### src/rtl/regfile_wb_bank.sv
// -----------------------------------------------------------------------------
// regfile_wb_bank
//
// Write side and storage of the RV32I integer register file, plus the busy
// scoreboard used by the hazard unit.
//
// - x1..x31 are flip-flop registers written by the writeback port.
//   x0 has no storage and always reads as zero.
// - Every register is driven onto a flat bus for the read-port multiplexers.
// - One busy bit per register: set when a producer issues, cleared when it
//   writes back, and cleared for all registers on a flush.
//
// Parameters
//   XLEN     register width (only 32 is supported)
//   RST_VAL  reset value of x1..x31
//
// Ports
//   clk_i        core clock; all state changes on the rising edge
//   rst_ni       synchronous reset, active low
//   wr_en_i      writeback valid
//   wr_addr_i    writeback destination register
//   wr_data_i    writeback data
//   iss_en_i     an instruction with a destination issues this cycle
//   iss_rd_i     destination of the issuing instruction
//   flush_i      pipeline flush; clears all busy bits
//   rs1_addr_i   hazard query address 1
//   rs2_addr_i   hazard query address 2
//   regs_o       flat register bus; bits [32k+31:32k] hold xk; x0 slice is 0
//   busy_o       scoreboard; bit k set means xk has a pending write
//   rs1_busy_o   query 1 must stall (combinational)
//   rs2_busy_o   query 2 must stall (combinational)
//   wb_unexp_o   one-cycle pulse: the previous writeback hit a non-busy register
// -----------------------------------------------------------------------------
module regfile_wb_bank #(
    parameter int unsigned     XLEN    = 32,
    parameter logic [XLEN-1:0] RST_VAL = '0
) (
    input  logic                 clk_i,
    input  logic                 rst_ni,
    input  logic                 wr_en_i,
    input  logic [4:0]           wr_addr_i,
    input  logic [XLEN-1:0]      wr_data_i,
    input  logic                 iss_en_i,
    input  logic [4:0]           iss_rd_i,
    input  logic                 flush_i,
    input  logic [4:0]           rs1_addr_i,
    input  logic [4:0]           rs2_addr_i,
    output logic [32*XLEN-1:0]   regs_o,
    output logic [31:0]          busy_o,
    output logic                 rs1_busy_o,
    output logic                 rs2_busy_o,
    output logic                 wb_unexp_o
);

    logic [31:0] wen;
    logic [31:0] iss_hit;
    logic [31:0] busy_reg;
    logic [31:0] busy_next;
    logic        wb_unexp_reg;
    logic        wb_unexp_next;

    // x0: never written, never busy.
    assign wen[0]                = 1'b0;
    assign iss_hit[0]            = 1'b0;
    assign busy_next[0]          = 1'b0;
    assign regs_o[XLEN-1:0]      = '0;

    genvar gi;
    generate
        for (gi = 1; gi < 32; gi++) begin : g_reg
            logic [XLEN-1:0] x_reg;

            assign wen[gi]     = wr_en_i  && (wr_addr_i == 5'(gi));
            assign iss_hit[gi] = iss_en_i && (iss_rd_i  == 5'(gi));

            always_ff @(posedge clk_i) begin
                if (!rst_ni) begin
                    x_reg <= RST_VAL;
                end else if (wen[gi]) begin
                    x_reg <= wr_data_i;
                end
            end

            assign regs_o[gi*XLEN +: XLEN] = x_reg;

            // Flush beats everything; a new producer beats a retiring one,
            // since the retiring write is the older result.
            assign busy_next[gi] = flush_i     ? 1'b0 :
                                   iss_hit[gi] ? 1'b1 :
                                   wen[gi]     ? 1'b0 :
                                                 busy_reg[gi];
        end
    endgenerate

    // Writeback to a register nobody is waiting on; the write itself still
    // happens, this only flags it.
    assign wb_unexp_next = wr_en_i && (wr_addr_i != 5'd0) &&
                           !busy_reg[wr_addr_i] && !flush_i;

    always_ff @(posedge clk_i) begin
        if (!rst_ni) begin
            busy_reg     <= '0;
            wb_unexp_reg <= 1'b0;
        end else begin
            busy_reg     <= busy_next;
            wb_unexp_reg <= wb_unexp_next;
        end
    end

    assign busy_o     = busy_reg;
    assign wb_unexp_o = wb_unexp_reg;

    // A writeback landing this cycle releases the stall; the consumer picks
    // the value up through forwarding. busy_reg[0] is always 0, so queries
    // of x0 never stall.
    assign rs1_busy_o = busy_reg[rs1_addr_i] &&
                        !(wr_en_i && (wr_addr_i == rs1_addr_i));
    assign rs2_busy_o = busy_reg[rs2_addr_i] &&
                        !(wr_en_i && (wr_addr_i == rs2_addr_i));

endmodule
### config.mk
export PLATFORM = ihp-sg13g2
export DESIGN_NAME = regfile_wb_bank
export DESIGN_NICKNAME = d
export VERILOG_FILES = /design/src/rtl/regfile_wb_bank.sv
export SDC_FILE = /design/constraint.sdc
export NUM_CORES = 2
export LEC_CHECK = 0
export BUFFER_PORTS_ARGS = -buffer_cell sg13g2_buf_2
export CELL_PAD_IN_SITES_DETAIL_PLACEMENT = 1
export CELL_PAD_IN_SITES_GLOBAL_PLACEMENT = 2
export CORE_AREA = 20 20 474 568
export DETAILED_ROUTE_END_ITERATION = 12
export DIE_AREA = 0 0 494 588
export PLACE_DENSITY = 0.89
export SYNTH_ARGS = -nofsm -noshare
export SYNTH_HDL_FRONTEND = slang
export SYNTH_SLANG_ARGS = --single-unit
### constraint.sdc
create_clock -name clk_i -period 1.32 [get_ports clk_i]
set_clock_uncertainty 0.1 [all_clocks]
set_input_delay 0.132 -clock clk_i [delete_from_list [all_inputs] [get_ports clk_i]]
set_output_delay 0.132 -clock clk_i [all_outputs]
set_load 0.05 [all_outputs]
======== After elaboration in Yosys (flattened, before gate mapping) ========
Index checks and enable logic that the tools add are counted.
word-level totals
  register bits ........................... 1,025
  latch bits .............................. 0
  memory bits (writable) .................. 0
  memory bits (read-only) ................. 0
  input port bits ......................... 57
  output and inout bits ................... 1,059
  word-level logic and storage cells ...... 306
  memories ................................ 0
cells by class
  add/sub/neg operators ................... 0
  multiply operators ...................... 0
  divide/modulo/power cells ............... 0
  order comparisons ....................... 3
  eq/ne operators ......................... 64
  shifts and indexed selects .............. 0
  muxes and demuxes ....................... 68
  bitwise logic cells ..................... 1
  reduce and logical (&&, ||, !) cells .... 106
operators by type and width
  operator                                                                      number
  5-bit equality test, second input constant                                    32
  5-bit by 4-bit equality test with 1-bit output, second input constant         16
  1-bit logical AND                                                             69
  1-bit 2-to-1 mux                                                              65
  2-bit nonzero test                                                            31
  5-bit by 3-bit equality test with 1-bit output, second input constant         8
  5-bit by 2-bit equality test with 1-bit output, second input constant         4
  5-bit by 6-bit less-than comparator with 1-bit output, second input constant  3
  1-bit binary-select mux with 5-bit select                                     3
  5-bit by 1-bit equality test with 1-bit output, second input constant         2
  5-bit equality test                                                           2
  5-bit nonzero test                                                            1
  1-bit logical NOT                                                             4
  2-bit OR reduction                                                            1
  1-bit inverter                                                                1

======== Longest topological paths before layout ========
  depth in word-level cells ............... 5
  depth in mapped cells ................... 10
  depth with buffers taken out ............ 5

======== Least setup slack after synthesis ========
OpenSTA, ideal clock, no wires.
  path type ............................... register to output
  from .................................... register busy_reg[13] (netlist: busy_o[13])
  to ...................................... output port rs1_busy_o
  arrival ................................. 1,098 ps
  path slack .............................. -10 ps
  stages on the path, launching flop included .. 6
  path buffers ............................ 0
  cell sequence ........................... dfrbpq_1 mux2_1 o21ai_1 a21oi_1 a22oi_1 o21ai_1
between the ends
  longest elaborated chain between the ends .. 3
ends and longest elaborated chain
  what                                       RTL line  RTL
  from (decl)                                57        logic [31:0] busy_reg;
  from (signal assigned)                     105       busy_reg <= busy_next;
  1-bit binary-select mux with 5-bit select  116       assign rs1_busy_o = busy_reg[rs1_addr_i] &&
  1-bit 2-to-1 mux (not written as such)     116
  1-bit logical AND                          116
  to (decl)                                  50        output logic rs1_busy_o,
Every way passes these cells. The select of a mux whose other input is x is not followed.

======== Final worst setup path ========
  from .................................... register busy_reg[18] (netlist: busy_o[18])
  to ...................................... output port rs1_busy_o
The elaborated chain is that of the path after synthesis.

==> summary.md <==
| Metric | Value |
|---|---|
| Initial antenna violation count | 7 |
| Num CTS Buffers | roughly 180 |
| Die span in y | roughly 590 um |
| Clock latency on the worst-skew pair | 430 ps |
| Area growth syn-to-layout | 35.09% |
| GP Congestion | between 0.6 and 0.7 |
| Measured slew at the worst slew-check pin | about 360 ps |
| Relative slew slack | 0.8552 |
| Starting density of the core | 0.3489 |
| DR vias | roughly 35000 |
| Total grt overflow | 0 |
| Crit path kind | flop to output pin |
| Critical Path Start Type | flop |
| Max reg flops | 992 |
| Tcrit/Tclk final | 1.276 |
| Clock slew at reported path FFs | approximately 30 ps |
| Gr usage total | 0.1216 |
| Mapped Cells | 3701 |
| FMAX | 0.5935 GHz |
| Post-DR vias/cell | about 5.5 |
| Root Driver | buf_16 |
| Post-place setup slack | -224.3 ps |
| Register area share after synthesis | 0.5824 |
| Final HPWL DP | approximately 230000 um |
| Max-fanout violation count | 3 |
| CTS tree | built |
| Final setup vio count | 9 |
| Final net count | 6396 |
| Io pins | around 1100 |
| Well Taps | 0 |
| Post-DRT Antenna Nets | 0 |
| Drt first pass iters | 5 |
| Status | finished, violations left |
| Final Hold Viols | 0 |
| Ys flop type | dfrbpq_1 |
| WP data required | between 1000 and 1500 ps |
| Largest net degree at the start of global routing | 17 |
| 1st-iter DRT viols | between 1500 and 2000 |
| Layout fillers | 15690 |
| Unrepaired setup endpoints after global routing | yes |
| Crit path time final | about 1700 ps |
| Leakage | around 8500 nW |
| Avg Cell Area, Syn | roughly 23 um2 |
| H-tree depth | 5 |
| Final Max Slew Viols | 0 |
| Distinct cells, synth | 36 |
| FP Rows | ~140 |
| Routed WL per cell | 44.52 um |
| Ys Warns | 1 |
| Power per cell area | 649.4 nW/um2 |
| Core area | around 250000 um2 |
| Global-route wire length before repair | 378300 um |
| Sink Count | about 1000 |
| Peak supply drop | between 20 and 25 mV |
| Share of layout cells above drive strength 1 | 0.2676 |
| Wire length after detailed routing | around 280000 um |
| Crit path arrival time | 1450 ps |
| IO buf count | about 1100 |
| Worst min-delay path class | primary input to flop |
| Max-cap violations | 0 |
| Vias in the first global route | between 30000 and 40000 |
| TNS Setup | -822.9 ps |
| Setup crit end kind | output pin |
| Violated checks | max-fanout violations, negative setup slack |
| Die Wd | just under 500 um |
| Die footprint | ~290000 um2 |
| Post-route setup slack | -364.9 ps |
| CTS Buffer Depth | 4 |
| Flops & latches, synth | 1024 |
| CP max FO | 2 |
| Mapped Area | between 80000 and 90000 um2 |
| DRC | 0 |
==> metal layers <==
| metal | GRT usage | wire (um) | share of wire | vias up |
|---|---|---|---|---|
| Metal1 | - | - | - | 17330 |
| Metal2 | 0.2875 | 145000 | 0.51 | 16730 |
| Metal3 | 0.2039 | 131200 | 0.46 | 565 |
| Metal4 | 0.002633 | 5969 | 0.021 | 16 |
| Metal5 | 0 | 108 | 0.00038 | - |
==> worst paths after layout <==
kind,startpoint,slack [ps],depth (start not counted),to
worst max register to register,busy_o[12]$_SDFFE_PP0P_,90,6,wb_unexp_o$_SDFF_PN0_
worst max-delay path,busy_o[18]$_SDFFE_PP0P_,-360,6,rs1_busy_o
worst min register to register,g_reg[5].x_reg[3]$_SDFFE_PN0P_,280,2,g_reg[5].x_reg[3]$_SDFFE_PN0P_
worst min-delay path,wr_data_i[20],80,3,g_reg[27].x_reg[20]$_SDFFE_PN0P_
==> stage by stage <==
stage	util	cell area [um2]	instances	power, W	hold WS, ps
3_3_place_gp	0.4346	107300	6115	0.04608	276.3
6_report	0.4713	116400	6340	0.07557	79.44
2_1_floorplan	-	93800	4756	0.04476	146.5
3_5_place_dp	0.4346	107300	6117	0.04611	277.5
4_1_cts	0.4705	116200	6337	0.07558	3.337
5_1_grt	0.4712	116300	6337	0.07710	9.851
==> cells by family (layout without fill, tap and decap cells) <==
kind of cell	after synthesis	in the layout	share of synthesized area
other	2	1060	0.0001685
AND/OR/NAND/NOR	1142	1142	0.1202
buffers and inverters	445	2026	0.07023
flip-flops	1024	1024	0.5824
AO/OA/AOI/OAI	60	60	0.006900
multiplexers	1018	1018	0.2184
XOR/XNOR	10	10	0.001685
==> layout by cell type (no fill, tap or decap), drive strengths merged, types with 6 or more instances in the layout <==
master,n
buf,1981
xor2,6
o21ai,19
nand2,34
tiehi,1024
inv,6
and2,999
a22oi,22
dfrbpq,1024
nor2,47
mux4,17
nor2b,16
a21oi,17
mux2,1001
nand2b,15
nor3,12
tielo,33
dlygate4sd3,39
==> report_power, final <==
group	switching (W)	internal, W	total [W]
combinational	0.00230	0.00120	0.00350
sequential	0.000104	0.0423	0.0424
clock	0.0101	0.0195	0.0296
total	0.0125	0.0631	0.0756
==> worst max-delay path, cell delays in order, from the launching register on <==
cell,delay [ps]
dfrbpq_1,190
mux4_1,180
nor2b_1,40
o21ai_1,90
nand4_1,140
o21ai_1,160
buf_4,220
==> synth_stat cells, types with 17 or more instances <==
library cell | count | area [um2]
nor2_1 | 35 | 254.0
buf_1 | 228 | 1655
and2_1 | 999 | 9063
buf_2 | 20 | 181.4
o21ai_1 | 19 | 172.4
buf_8 | 128 | 3019
mux4_1 | 17 | 647.7
a21oi_1 | 17 | 154.2
mux2_1 | 1001 | 18160
a22oi_1 | 22 | 238.7
nand2_1 | 34 | 246.8
dfrbpq_1 | 1024 | 50160
buf_4 | 55 | 798.3
==> cell type report <==
type / count / area (um2) / share of cell area
Sequential cell: 1024 / 50200 / 0.4314
Multi-Input combinational cell: 2230 / 29950 / 0.2574
Timing Repair Buffer: 1843 / 20460 / 0.1758
Clock buffer: 177 / 8029 / 0.06900
Tie cell: 1057 / 7671 / 0.06593
Inverter: 6 / 32.66 / 0.0002807
Antenna cell: 3 / 16.33 / 0.0001403
==> repair_timing <==
item	in CTS	in global routing
pin swaps	2	6
hold endpoints to repair	137	20
setup endpoints to repair	15	31
setup buffers	4	0
hold buffers	39	1
resized for setup	38	31
(Power assumes the default switching activity.)
